$ cat config.mk
export PLATFORM = ihp-sg13g2
export DESIGN_NAME = fp16_norm_round
export DESIGN_NICKNAME = d
export VERILOG_FILES = /design/src/rtl/fp16_norm_round.sv
export SDC_FILE = /design/constraint.sdc
export NUM_CORES = 1
export LEC_CHECK = 0
export ABC_AREA = 1
export ABC_CLOCK_PERIOD_IN_PS = 3150
export BUFFER_PORTS_ARGS = -buffer_cell sg13g2_buf_2
export CAP_MARGIN = 20
export CORE_ASPECT_RATIO = 1.4
export CORE_UTILIZATION = 41
export DETAILED_ROUTE_END_ITERATION = 10
export PLACE_DENSITY = 0.72
export SLEW_MARGIN = 20
export SYNTH_ARGS = -nofsm -noshare
export SYNTH_HDL_FRONTEND = slang
export SYNTH_SLANG_ARGS = --single-unit
$ cat constraint.sdc
create_clock -name clk -period 3.15 [get_ports clk]
set_input_delay 0.315 -clock clk [delete_from_list [all_inputs] [get_ports clk]]
set_output_delay 0.315 -clock clk [all_outputs]
set_load 0.02 [all_outputs]
$ cat src/rtl/fp16_norm_round.sv
// Normalise, round-to-nearest-even and pack stage following the 11-bit LZD in the FloatAdd datapath.
// Stage 1 shifts the raw sum and adjusts the exponent; stage 2 rounds and packs a binary16 word.
module fp16_norm_round #(
    parameter int EXP_W = 5,
    parameter int MAN_W = 11,
    parameter int LZ_W  = 4
) (
    input  logic                      clk,
    input  logic                      rst_n,
    input  logic                      in_valid,
    output logic                      in_ready,
    input  logic                      in_sign,
    input  logic [EXP_W-1:0]          in_exp,
    input  logic                      in_carry,
    input  logic [MAN_W-1:0]          in_mant,
    input  logic [2:0]                in_grs,
    input  logic [LZ_W-1:0]           in_lz,
    output logic                      out_valid,
    input  logic                      out_ready,
    output logic [EXP_W+MAN_W-1:0]    out_data,
    output logic                      out_ovf
);

    localparam int EW = EXP_W + 1;
    localparam int OW = EXP_W + MAN_W;

    logic             s1_valid_q, s1_valid_d;
    logic             s1_sign_q, s1_sign_d;
    logic [EW-1:0]    s1_exp_q, s1_exp_d;
    logic [MAN_W-1:0] s1_mant_q, s1_mant_d;
    logic             s1_g_q, s1_g_d;
    logic             s1_r_q, s1_r_d;
    logic             s1_s_q, s1_s_d;
    logic             s2_valid_q, s2_valid_d;
    logic [OW-1:0]    out_data_q, out_data_d;
    logic             out_ovf_q, out_ovf_d;

    logic             s1_adv, s2_adv;
    logic             lz_lt_exp;
    logic [LZ_W-1:0]  sh;
    logic [MAN_W+1:0] sh_word;
    logic             n1_sign;
    logic [EW-1:0]    n1_exp;
    logic [MAN_W-1:0] n1_mant;
    logic             n1_g, n1_r, n1_s;

    logic             round_up;
    logic [MAN_W:0]   m_rnd;
    logic [EW-1:0]    e_rnd;
    logic             ovf;
    logic [OW-1:0]    packed_word;

    assign s2_adv    = !s2_valid_q || out_ready;
    assign s1_adv    = !s1_valid_q || s2_adv;
    assign in_ready  = s1_adv;
    assign out_valid = s2_valid_q;
    assign out_data  = out_data_q;
    assign out_ovf   = out_ovf_q;

    // Stage 1: normalise. Shift is clamped so the exponent never goes below the subnormal floor.
    always_comb begin
        n1_sign   = in_sign;
        n1_exp    = '0;
        n1_mant   = '0;
        n1_g      = 1'b0;
        n1_r      = 1'b0;
        n1_s      = 1'b0;
        sh        = '0;
        sh_word   = '0;
        lz_lt_exp = ({{(EW-LZ_W){1'b0}}, in_lz} < {1'b0, in_exp});
        if (in_carry) begin
            n1_mant = {1'b1, in_mant[MAN_W-1:1]};
            n1_g    = in_mant[0];
            n1_r    = in_grs[2];
            n1_s    = in_grs[1] | in_grs[0];
            n1_exp  = {1'b0, in_exp} + EW'(1);
        end else if (in_lz >= LZ_W'(MAN_W)) begin
            // zero result (codes above 11 are illegal and folded in here)
            n1_exp = '0;
        end else if (in_lz == '0) begin
            n1_mant = in_mant;
            n1_g    = in_grs[2];
            n1_r    = in_grs[1];
            n1_s    = in_grs[0];
            n1_exp  = {1'b0, in_exp};
        end else begin
            if (lz_lt_exp) begin
                sh = in_lz;
            end else if (in_exp == '0) begin
                sh = '0;
            end else begin
                sh = LZ_W'(in_exp - EXP_W'(1));
            end
            sh_word = {in_mant, in_grs[2:1]} << sh;
            n1_mant = sh_word[MAN_W+1:2];
            n1_g    = sh_word[1];
            n1_r    = sh_word[0];
            n1_s    = in_grs[0];
            n1_exp  = lz_lt_exp ? ({1'b0, in_exp} - EW'(sh)) : '0;
        end
    end

    // Stage 2: round to nearest even and pack; exponent kept one bit wide so overflow is visible.
    always_comb begin
        round_up = s1_g_q & (s1_r_q | s1_s_q | s1_mant_q[0]);
        m_rnd    = {1'b0, s1_mant_q} + {{MAN_W{1'b0}}, round_up};
        e_rnd    = s1_exp_q;
        if (m_rnd[MAN_W]) begin
            e_rnd = s1_exp_q + EW'(1);
        end
        if ((e_rnd == '0) && m_rnd[MAN_W-1]) begin
            e_rnd = EW'(1);
        end
        ovf = (e_rnd >= EW'((1 << EXP_W) - 1));
        if (ovf) begin
            packed_word = {s1_sign_q, {EXP_W{1'b1}}, {(MAN_W-1){1'b0}}};
        end else begin
            packed_word = {s1_sign_q, e_rnd[EXP_W-1:0], m_rnd[MAN_W-2:0]};
        end
    end

    always_comb begin
        s1_valid_d = s1_valid_q;
        s1_sign_d  = s1_sign_q;
        s1_exp_d   = s1_exp_q;
        s1_mant_d  = s1_mant_q;
        s1_g_d     = s1_g_q;
        s1_r_d     = s1_r_q;
        s1_s_d     = s1_s_q;
        s2_valid_d = s2_valid_q;
        out_data_d = out_data_q;
        out_ovf_d  = out_ovf_q;
        if (s1_adv) begin
            s1_valid_d = in_valid;
            if (in_valid) begin
                s1_sign_d = n1_sign;
                s1_exp_d  = n1_exp;
                s1_mant_d = n1_mant;
                s1_g_d    = n1_g;
                s1_r_d    = n1_r;
                s1_s_d    = n1_s;
            end
        end
        if (s2_adv) begin
            s2_valid_d = s1_valid_q;
            if (s1_valid_q) begin
                out_data_d = packed_word;
                out_ovf_d  = ovf;
            end
        end
    end

    always_ff @(posedge clk or negedge rst_n) begin
        if (!rst_n) begin
            s1_valid_q <= 1'b0;
            s1_sign_q  <= 1'b0;
            s1_exp_q   <= '0;
            s1_mant_q  <= '0;
            s1_g_q     <= 1'b0;
            s1_r_q     <= 1'b0;
            s1_s_q     <= 1'b0;
            s2_valid_q <= 1'b0;
            out_data_q <= '0;
            out_ovf_q  <= 1'b0;
        end else begin
            s1_valid_q <= s1_valid_d;
            s1_sign_q  <= s1_sign_d;
            s1_exp_q   <= s1_exp_d;
            s1_mant_q  <= s1_mant_d;
            s1_g_q     <= s1_g_d;
            s1_r_q     <= s1_r_d;
            s1_s_q     <= s1_s_d;
            s2_valid_q <= s2_valid_d;
            out_data_q <= out_data_d;
            out_ovf_q  <= out_ovf_d;
        end
    end

endmodule

== Word level (Yosys, flattened, before mapping) ==
Cells that the tools add are included.
Storage, ports and cells
  word-level logic and storage cells: 56
  memories: 0
  register bits: 40
  bits in latches: 0
  output and inout bits: 19
  bits in writable memories: 0
  memory bits (read-only): 0
  bits of input ports: 29
Operators by class
  bitwise logic cells: 4
  $lt $le $gt $ge: 3
  multiplexer cells: 23
  shift-type cells: 1
  reduce and logical (&&, ||, !) cells: 10
  divide/modulo/power cells: 0
  add/sub/neg operators: 5
  $mul: 0
  equality and inequality tests: 0
Operators by type and width (number)
  6-bit 2-to-1 mux: 6
  11-bit 2-to-1 mux: 3
  4-bit 2-to-1 mux: 5
  15-bit 2-to-1 mux: 1
  13-bit by 4-bit << shifter with 13-bit output: 1
  11-bit by 1-bit adder with 12-bit output: 1
  1-bit 2-to-1 mux: 8
  5-bit by 1-bit adder with 6-bit output (second input constant): 1
  6-bit by 1-bit adder with 6-bit output (second input constant): 1
  6-bit by 5-bit greater-or-equal comparator with 1-bit output (second input constant): 1
  6-bit logical NOT: 1
  5-bit by 4-bit subtractor with 6-bit output: 1
  5-bit logical NOT: 1
  4-bit by 5-bit less-than comparator with 1-bit output: 1
  4-bit greater-or-equal comparator (second input constant): 1
  4-bit logical NOT: 1
  2-bit AND reduction: 2
  4-bit by 1-bit subtractor with 4-bit output (second input constant): 1
  1-bit bitwise OR: 3
  1-bit logical NOT: 2
  1-bit logical OR: 2
  1-bit bitwise AND: 1
  1-bit logical AND: 1

== Longest topological paths before layout ==
Gate-level depths: netlist of run 1.
  depth after elaboration: 11
  depth in mapped cells: 19
  gate-level depth less buffers: 18

== Least setup slack after synthesis of run 1 ==
OpenSTA, ideal clock, no wires.
  path kind: register -> register
  from: register s1_g_q
  to: register out_data_q[4] (netlist: out_data[4])
  setup time: 0.118 ns
  cell stages (with the launch flop): 19
  data required time: 3.032 ns
  slack: 1.288 ns
  path buffers: 1
  arrival: 1.744 ns
  cell sequence: dfrbpq_1 > nand2_2 > nor3_2 > nand3_1 > nor2b_2 > nand4_1 > nor3_2 > nand3_1 > nor2_2 > nand3_1 > nand2_1 > nand2_1 > nand2_1 > nand2_2 > nand2_2 > nand2_2 > buf_8 > nand2_2 > nand2_2
Between the ends
  cells in the longest elaborated chain, start to end: 8
Ends and longest elaborated chain
  start, declared: RTL line 31  | logic s1_g_q, s1_g_d;
  start signal, assigned: RTL line 170  | s1_g_q <= s1_g_d;
  1-bit bitwise AND (*): RTL line 105  | round_up = s1_g_q & (s1_r_q | s1_s_q | s1_mant_q[0]);
  11-bit by 1-bit adder with 12-bit output (*): RTL line 106  | m_rnd = {1'b0, s1_mant_q} + {{MAN_W{1'b0}}, round_up};
  6-bit 2-to-1 mux: RTL line 108  | if (m_rnd[MAN_W]) begin
  6-bit logical NOT: RTL line 111  | if ((e_rnd == '0) && m_rnd[MAN_W-1]) begin
  1-bit logical AND: RTL line 111
  6-bit 2-to-1 mux: RTL line 111
  6-bit by 5-bit greater-or-equal comparator with 1-bit output: RTL line 114  | ovf = (e_rnd >= EW'((1 << EXP_W) - 1));
  15-bit 2-to-1 mux (*): RTL line 115  | if (ovf) begin
  end signal, assigned: RTL line 174  | out_data_q <= out_data_d;
  end, declared: RTL line 35  | logic [OW-1:0] out_data_q, out_data_d;
Every way passes the cells marked *; elsewhere a longest branch is shown, timed or not.
A chain may end at the register's enable or synchronous reset.

== Final worst setup path of run 1 ==
  from: register s1_g_q
  to: register out_data_q[0] (netlist: out_data[0])
Same word-level chain as after synthesis.

==> metrics.md, run 1 <==
| Metric | Value |
|---|---|
| Status | finished clean |
| Post-cts resize count | 0 |
| Crit share post-route | 72.9% |
| Final Hold Violating Endpoints | 0 |
| DIE AREA | 0.0210 mm2 |
| Lkg Pwr | 0.389 uW |
| Power Density | 253 mW/mm2 |
| Pins Over Slew Limit | 0 |
| Fin cells | 450 |
| Vias | 2609 |
| Commonest non-fill, non-tap cells in the layout | 74 x nand2_1, 51 x o21ai_1, 48 x inv_1 |
| Mapped Area | 0.00491 mm2 |
| Gr busiest metal | Metal2 |
| Setup Buffers After CTS | 0 |
| Fin nets | 481 |
| Register bit total from synthesis | 40 |
| Share of cells above drive strength 1 | 19.1% |
| Post-detailed-route count of antenna-violating nets | 0 |
| Root buf cell | buf_4 |
| Clock Sinks | 40 |
| CTS tree | built |
| Row cnt | 33 |
| Measured slew at the worst slew-check pin | 0.291 ns |
| CTS Hold Bufs | 0 |
| RSZ-0062 raised after global routing | false |
| Dominant cells by area after synthesis | dfrbpq_1 40%, nand2_1 11%, o21ai_1 9.4% |
| Setup crit end kind | flip-flop |
| Number of cells on the worst hold path | 3 |
| Mapped Avg Cell Area | 12.8 um2 |
| Longest Clk Path Bufs | 2 |
| CTS buffer count | 9 |
| Chip height | 165 um |
| Drt total wl | 9000 um |
| I/O pin count | 48 |
| Setup TNS | 0 ns |
| Synth top area share | 39.9% |
| FMAX | 436 MHz |
| Register-to-Register Path Depth | 18 |
| DR pass1 iterations | 4 |
| Max VDD drop | 1.96 mV |
| Core ar. | 0.0115 mm2 |
| Commonest non-fill, non-tap cell in the layout | nand2_1 |
| Routed len/inst | 20.0 um |
| WS Path Type | reg -> reg |
| Post-synthesis cell count | 383 |
| Grt Metal4 use | 0% |
| Tapcells | 0 |
| Clock Latency Late Sink | 0.22 ns |
| Clock transition at the registers of the reported paths | 0.04 ns |
| Largest net degree at the start of global routing | 9 |
| CP required | 3.26 ns |
| Vias in the first global route | 2488 |
| Worst EP arrival | 2.40 ns |
| Vias/cell | 5.80 |
| Pins over their fanout limit | 0 |
| Post-Place Cells | 441 |
| P&R area growth vs syn | 12.3% |
| Syn nets | 412 |
| Leading area contributor after synthesis | dfrbpq_1 |
| Global routing usage on Metal2 | 16.6% |
| DRC violations left | 0 |
| Slew margin rel. | 88.4% |
| Final setup vio count | 0 |
| Antenna violations before repair | 0 |
| Initial Utilization | 42.7% |
| Gpl congestion | 0.491 |
| Worst-path fanout max | 8 |
| GRT overflow | 0 |
| Final min period | 2.30 ns |
| Yosys warnings | 1 |
| Initial DRC count | 179 |
| Die Width | 128 um |
| PortBufs | 47 |
| Inserted Diodes | 0 |
| Detailed Place HPWL | 7600 um |
| Register area share after synthesis | 39.9% |
| Post-synth cell types | 28 |
| Global-route wire length before repair | 14500 um |
| Main synth FF type | dfrbpq_1 |
| MaxCap Viol Count | 0 |
| Metal3 GRT Util | 8.88% |
| H-tree depth | 3 |
| Total GRT Usage | 6.14% |
| Clock skew | 0.00426 ns |
| Hold WC Path Type | in -> reg |
| Startpoint types | flip-flop |
## path summary, 6_finish.rpt
| path | from | to | slack [ns] |
|---|---|---|---|
| worst max register to register | s1_g_q | out_data[0] | 0.85 |
| worst min register to register | out_data[14] | out_data[14] | 0.29 |
| max in group asynchronous | rst_n | out_data[11] | 2.11 |
| min in group asynchronous | rst_n | s1_mant_q[4] | 0.33 |
| worst min-delay path | in_sign | s1_sign_q | 0.26 |
| worst max-delay path | s1_g_q | out_data[0] | 0.85 |
## power breakdown
| part | switching (uW) | internal, uW | total, uW |
|---|---|---|---|
| sequential | 42.2 | 812 | 854 |
| clock | 101 | 104 | 206 |
| combinational | 204 | 130 | 334 |
## per-stage QoR
stage          hold WS, ns  setup WS [ns]  area, um2  total power (uW)  utilization (%)
6_report             0.260          0.855       5520              1390             48.0
5_1_grt              0.247          0.617       5520              1470             48.0
4_1_cts              0.248          0.836       5520              1410             48.0
3_5_place_dp         0.284          0.853       5390              1200             46.8
3_3_place_gp         0.280          0.929       5390              1190             46.8
2_1_floorplan        0.269           1.29       4910              1080                -
## layout make-up
class	count	area, um2
fillers	742	5980
multi-input cells	282	2560
flip-flops and latches	40	1960
repair buffers	69	586
inverters	50	279
clock buffers	9	131
## sequential cells by signal, indices dropped and copies added, names as in the netlist
register,cells
out_data,16
out_ovf,1
out_valid,1
s1_exp_q,6
s1_g_q,1
s1_mant_q,11
s1_r_q,1
s1_s_q,1
s1_sign_q,1
s1_valid_q,1
## kinds of logic after synthesis
group	count (synthesis)	synth area share (%)
buffers and inverters	61	7.98
DFF	40	39.9
AOI/OAI and AO/OA	101	19.9
xor gates and xnor gates	11	3.25
and+or+nand+nor	170	29.0
## layer usage
metal	wire, um	part of all wire (%)
Metal5	0	0
Metal4	295	3.3
Metal3	3620	40
Metal2	5090	57
## critical path, cell delays in order (launching register included)
cell      delay, ns
dfrbpq_1       0.22
nand2_2        0.10
nor3_2         0.09
nand3_1        0.14
nor2b_2        0.09
nand4_1        0.24
nor3_2         0.16
nand3_1        0.25
nor2_2         0.10
nand3_1        0.12
nand2_1        0.08
nand2_1        0.07
nand2_1        0.05
nand2_2        0.06
nand2_2        0.04
nand2_2        0.09
buf_1          0.19
nand2_1        0.06
nand2_1        0.04
## Yosys cell counts (all sizes together), types with 3 or more instances
master / instances
nand2b: 9
dfrbpq: 40
nor2b: 4
and2: 4
a21oi: 25
xnor2: 8
buf: 11
nand3: 12
nand2: 96
nor2: 33
nand4: 4
nor3: 6
xor2: 3
o21ai: 51
a22oi: 23
inv: 50
No activity file was read; power rests on OpenSTA's default activity.
==> inputs of run 2 (changes only) <==
--- a/config.mk
+++ b/config.mk
@@ -5,14 +5,14 @@
 export SDC_FILE = /design/constraint.sdc
 export NUM_CORES = 1
 export LEC_CHECK = 0
-export ABC_AREA = 1
-export ABC_CLOCK_PERIOD_IN_PS = 3150
+export ABC_AREA = 0
+export ABC_CLOCK_PERIOD_IN_PS = 2200
 export BUFFER_PORTS_ARGS = -buffer_cell sg13g2_buf_2
 export CAP_MARGIN = 20
 export CORE_ASPECT_RATIO = 1.4
 export CORE_UTILIZATION = 41
 export DETAILED_ROUTE_END_ITERATION = 10
-export PLACE_DENSITY = 0.72
+export PLACE_DENSITY = 0.71
 export SLEW_MARGIN = 20
 export SYNTH_ARGS = -nofsm -noshare
 export SYNTH_HDL_FRONTEND = slang
==> constraint.sdc (replaced) <==
create_clock -name clk -period 2.2 [get_ports clk]
set_input_delay 0.22 -clock clk [delete_from_list [all_inputs] [get_ports clk]]
set_output_delay 0.22 -clock clk [all_outputs]
set_load 0.02 [all_outputs]
==> metrics.md, run 2 <==
| Metric | Value |
|---|---|
| Status | finished clean |
| Global-route wire length before repair | 16900 um |
| Worst-path fanout max | 8 |
| Largest net degree at the start of global routing | 9 |
| Final min period | 1.93 ns |
| DRC violations left | 0 |
| Initial Utilization | 41.8% |
| Die Width | 134 um |
| Lkg Pwr | 0.485 uW |
| Post-cts resize count | 0 |
| Longest Clk Path Bufs | 2 |
| Metal3 Wirelength | 4070 um |
| Slew margin rel. | 83.8% |
| WL Metal2 | 6130 um |
| Share of cells above drive strength 1 | 18.7% |
| Inserted Diodes | 0 |
| Post-synth cell types | 38 |
| Synth top area share | 35.1% |
| RSZ-0062 raised after global routing | false |
| Row cnt | 36 |
| GRT overflow | 0 |
| Crit path to | out_data[1] |
| Fin nets | 442 |
| Power Density | 337 mW/mm2 |
| CTS Hold Bufs | 0 |
| Worst EP arrival | 2.03 ns |
| PortBufs | 47 |
| Drt total wl | 10800 um |
| Setup Buffers After CTS | 0 |
| Hold WC Path Type | in -> reg |
| Root buf cell | buf_4 |
| Library cell with the highest instance count after synthesis | nand2_1 |
| Vias/cell | 6.62 |
| Vias | 2722 |
| Clock Latency Late Sink | 0.23 ns |
| Setup slack after layout | 0.272 ns |
| Crit share post-route | 87.7% |
| Commonest non-fill, non-tap cells in the layout | 48 x buf_2, 42 x nand2_1, 40 x dfrbpq_1 |
| Commonest non-fill, non-tap cell in the layout | buf_2 |
| MaxCap Viol Count | 0 |
| Antenna violations before repair | 0 |
| Tapcells | 0 |
| Area of the multi-input gates | 0.00312 mm2 |
| Final setup vio count | 0 |
| CP required | 2.30 ns |
| Register-to-Register Path Depth | 9 |
| H-tree depth | 3 |
| Mapped Avg Cell Area | 15.4 um2 |
| Clock transition at the registers of the reported paths | 0.04 ns |
| Detailed Place HPWL | 9120 um |
| DIE AREA | 0.0231 mm2 |
| Post-detailed-route count of antenna-violating nets | 0 |
| P&R area growth vs syn | 6.48% |
| Pins over their fanout limit | 0 |
| Leading area contributor after synthesis | dfrbpq_1 |
| Max reg flops | 16 |
| Initial DRC count | 232 |
| CTS tree | built |
| Register area | 0.00196 mm2 |
| Clock Sinks | 40 |
| Pins Over Slew Limit | 0 |
| Vias in the first global route | 2623 |
| Fill cell count | 848 |
| Chip height | 173 um |
| FMAX | 519 MHz |
| R2R setup slack | 0.27 ns |
| Setup crit end kind | flip-flop |
| Gpl congestion | 0.514 |
| Total GRT Usage | 6.46% |
| Core ar. | 0.0133 mm2 |
| Top post-synthesis cells by count | 42 x nand2_1, 40 x dfrbpq_1, 39 x o21ai_1, 22 x inv_1, 22 x nand3_1 |
| Register area share after synthesis | 35.1% |
| Startpoint types | flip-flop |
| DR pass1 iterations | 4 |
| Routed len/inst | 26.2 um |
| Pre-CTS setup slack | 0.115 ns |
| I/O pin count | 48 |
| Reg2reg start | s1_mant_q[2] |
| Mapped Area | 0.00558 mm2 |
| Register bit total from synthesis | 40 |
| Max VDD drop | 2.55 mV |
| Measured slew at the worst slew-check pin | 0.407 ns |
| Yosys warnings | 1 |
| Syn nets | 391 |
| Dominant cells by area after synthesis | dfrbpq_1 35%, mux4_1 8.2%, o21ai_1 6.3% |
| Reg-to-reg endpoint | out_data[1] |
| Main synth FF type | dfrbpq_1 |
| Setup TNS | 0 ns |
| WS Path Type | reg -> reg |
| CTS buffer count | 9 |
| Crit path launch | s1_mant_q[2] |
| Post-synthesis cell count | 362 |
| Final Hold Violating Endpoints | 0 |
| Tot Pwr | 2000 uW |
| Metal4 wire len | 562 um |
| Clock skew | 0.00671 ns |
==> run 2: cell type report <==
type / count / share of cell area (%)
multi-input combinational: 268 / 52.5
clock buffer: 9 / 2.20
timing repair buffer: 71 / 10.1
sequential: 40 / 33.0
inverter: 23 / 2.14
==> run 2: per-stage QoR <==
stage / util (%) / hold slack [ns] / cells / instance area, um2
final: 44.6 / 0.160 / 411 / 5940
after CTS: 44.6 / 0.155 / 411 / 5940
after floorplan: - / 0.273 / 362 / 5580
after global routing: 44.6 / 0.155 / 411 / 5940
after detailed placement: 43.6 / 0.277 / 402 / 5810
after global placement: 43.6 / 0.272 / 402 / 5810
==> run 2: per-layer routing <==
| metal | global-route usage (%) | up-vias | share of wire [%] |
|---|---|---|---|
| Metal5 | 0 | - | 0.0093 |
| Metal4 | 0.157 | 2 | 5.2 |
| Metal3 | 8.26 | 109 | 38 |
| Metal2 | 18.5 | 1197 | 57 |
| Metal1 | - | 1414 | - |
==> run 2: worst min-delay path by stage <==
stage | startpoint | end | cells past startpoint
3_5_place_dp | out_data[5] | out_data[5] | 2
4_1_cts | in_valid | s1_valid_q | 2
3_3_place_gp | out_data[4] | out_data[4] | 2
6_report | in_valid | s1_valid_q | 2
2_1_floorplan | s1_valid_q | out_valid | 1
5_1_grt | in_valid | s1_valid_q | 2
==> run 2: worst max-delay path, cell delays in order, from the launching register on <==
cell and delay [ns]:
dfrbpq_1 0.23, and4_1 0.23, and4_1 0.22, and4_1 0.23, and4_1 0.26, a21oi_2 0.08
nor3_2 0.18, nand2_2 0.10, buf_1 0.15, o21ai_1 0.11
==> run 2: report_power, final <==
| part | switching (uW) | total, uW | internal (uW) |
|---|---|---|---|
| sequential | 63.7 | 1220 | 1150 |
| clock | 142 | 291 | 149 |
| combinational | 263 | 493 | 230 |
| total | 468 | 2000 | 1530 |
==> run 2: cells by family after synthesis <==
| family | synth area share (%) |
|---|---|
| flops | 35.1 |
| mux | 12.6 |
| compound gates | 14.5 |
| buf+inv | 8.95 |
| simple gates | 23.9 |
| xor+xnor | 4.95 |
==> inputs of run 3 (changes only) <==
--- a/config.mk
+++ b/config.mk
@@ -12,7 +12,7 @@
 export CORE_ASPECT_RATIO = 1.4
 export CORE_UTILIZATION = 41
 export DETAILED_ROUTE_END_ITERATION = 10
-export PLACE_DENSITY = 0.71
+export PLACE_DENSITY = 0.62
 export SLEW_MARGIN = 20
 export SYNTH_ARGS = -nofsm -noshare
 export SYNTH_HDL_FRONTEND = slang
==> metrics.md, run 3 (synthesis results as in run 2) <==
| Metric | Value |
|---|---|
| Status | finished clean |
| Slowest CP cell | and4_1 |
| P&R area growth vs syn | 6.64% |
| Initial DRC count | 219 |
| Routed len/inst | 26.1 um |
| Chip height | 173 um |
| Clock Sinks | 40 |
| Fin nets | 443 |
| Final Hold Violating Endpoints | 0 |
| Reg2reg start | s1_mant_q[0] |
| CP required | 2.30 ns |
| DR pass1 iterations | 4 |
| Largest net degree at the start of global routing | 9 |
| Commonest non-fill, non-tap cells in the layout | 49 x buf_2, 42 x nand2_1, 40 x dfrbpq_1 |
| Worst Min Path Start | in_valid |
| Core ar. | 0.0133 mm2 |
| FMAX | 521 MHz |
| Pre-CTS setup slack | 0.0996 ns |
| Setup TNS | 0 ns |
| GRT overflow | 0 |
| Antenna violations before repair | 0 |
| Setup Buffers After CTS | 0 |
| Pins over their fanout limit | 0 |
| Row cnt | 36 |
| Register-to-Register Path Depth | 9 |
| Crit share post-route | 87.3% |
| Share of cells above drive strength 1 | 18.9% |
| Startpoint types | flip-flop |
| Vias in the first global route | 2734 |
| Detailed Place HPWL | 8970 um |
| Pins Over Slew Limit | 0 |
| Max VDD drop | 2.88 mV |
| Drt total wl | 10800 um |
| Initial Utilization | 41.8% |
| Worst-path fanout max | 8 |
| Fill cell count | 869 |
| Worst EP arrival | 2.02 ns |
| Crit path launch | s1_mant_q[0] |
| Slew margin rel. | 85.8% |
| CP dominant cell by count | and4_1 |
| RSZ-0062 raised after global routing | false |
| Global-route wire length before repair | 17200 um |
| Total GRT Usage | 6.53% |
| Clock skew | 0.00531 ns |
| Post-detailed-route count of antenna-violating nets | 0 |
| CP cell instances | and4_1 -> and4_1 -> and4_1 -> and4_1 -> a21oi_2 -> nor3_2 -> nand2_2 -> buf_1 -> o21ai_1 |
| Die Width | 134 um |
| Vias/cell | 6.61 |
| DRC violations left | 0 |
| I/O pin count | 48 |
| Setup slack after layout | 0.280 ns |
| Root buf cell | buf_4 |
| Commonest non-fill, non-tap cell in the layout | buf_2 |
| Measured slew at the worst slew-check pin | 0.355 ns |
| CTS buffer count | 9 |
| Setup crit end kind | flip-flop |
| Final min period | 1.92 ns |
| PortBufs | 47 |
| Vias | 2724 |
| CTS Hold Bufs | 0 |
| Gpl congestion | 0.524 |
| MaxCap Viol Count | 0 |
| CP peak stage delay | 0.26 ns |
| Inserted Diodes | 0 |
| Clock transition at the registers of the reported paths | 0.04 ns |
| CTS tree | built |
| H-tree depth | 3 |
| Final setup vio count | 0 |
| Tapcells | 0 |
| Lkg Pwr | 0.479 uW |
| Power Density | 338 mW/mm2 |
| Hold WC Path Type | in -> reg |
| DIE AREA | 0.0231 mm2 |
| Longest Clk Path Bufs | 2 |
| Smallest hold slack | 0.160 ns |
| Max reg flops | 16 |
| WS Path Type | reg -> reg |
| Post-cts resize count | 0 |
| Number of cells on the worst hold path | 2 |
| Clock Latency Late Sink | 0.23 ns |
[run 3: cell types whose count changed in the layout (fill, tap and decap cells not counted)]
cell   change
buf_2      +1
[run 3: worst max-delay path: cells and delay by family, from the launching register on]
kind                   cells  cell delay, ns
buffers and inverters      1            0.16
AOI/OAI and AO/OA          2            0.20
DFF                        1            0.24
and+or+nand+nor            6            1.19
[run 3: layout make-up]
cell class,count,area [um2],share of cell area [%]
multi-input combinational,268,3120,52.4
sequential,40,1960,33.0
timing repair buffer,72,611,10.3
clock buffer,9,131,2.20
inverter,23,127,2.14
[run 3: worst paths after layout]
check                      slack (ns)      endpoint
min in group asynchronous        0.20   out_data[1]
min reg2reg                      0.28   out_data[5]
max in group asynchronous        1.48  out_data[11]
max reg2reg                      0.28   out_data[0]
max                              0.28   out_data[0]
min                              0.16    s1_valid_q
[run 3: through the flow]
step                total power (uW)  instances  util [%]  area, um2
floorplan                       1570        362         -       5580
global placement                1720        403      43.6       5820
detailed placement              1720        403      43.6       5820
CTS                             2020        412      44.6       5950
global route                    2110        412      44.6       5950
finish                          2010        412      44.6       5950
[run 3: per-layer routing]
| layer | up-vias | global-route usage, % | wire length (um) |
|---|---|---|---|
| Metal1 | 1411 | - | - |
| Metal2 | 1221 | 17.6 | 5730 |
| Metal3 | 92 | 9.00 | 4320 |
| Metal4 | 0 | 0.433 | 723 |
| Metal5 | - | 0 | 0 |
[run 3: where the power goes]
part | switching [uW] | internal [uW] | total (uW)
Clock | 150 | 150 | 300
Sequential | 62.6 | 1150 | 1210
Combinational | 262 | 231 | 493
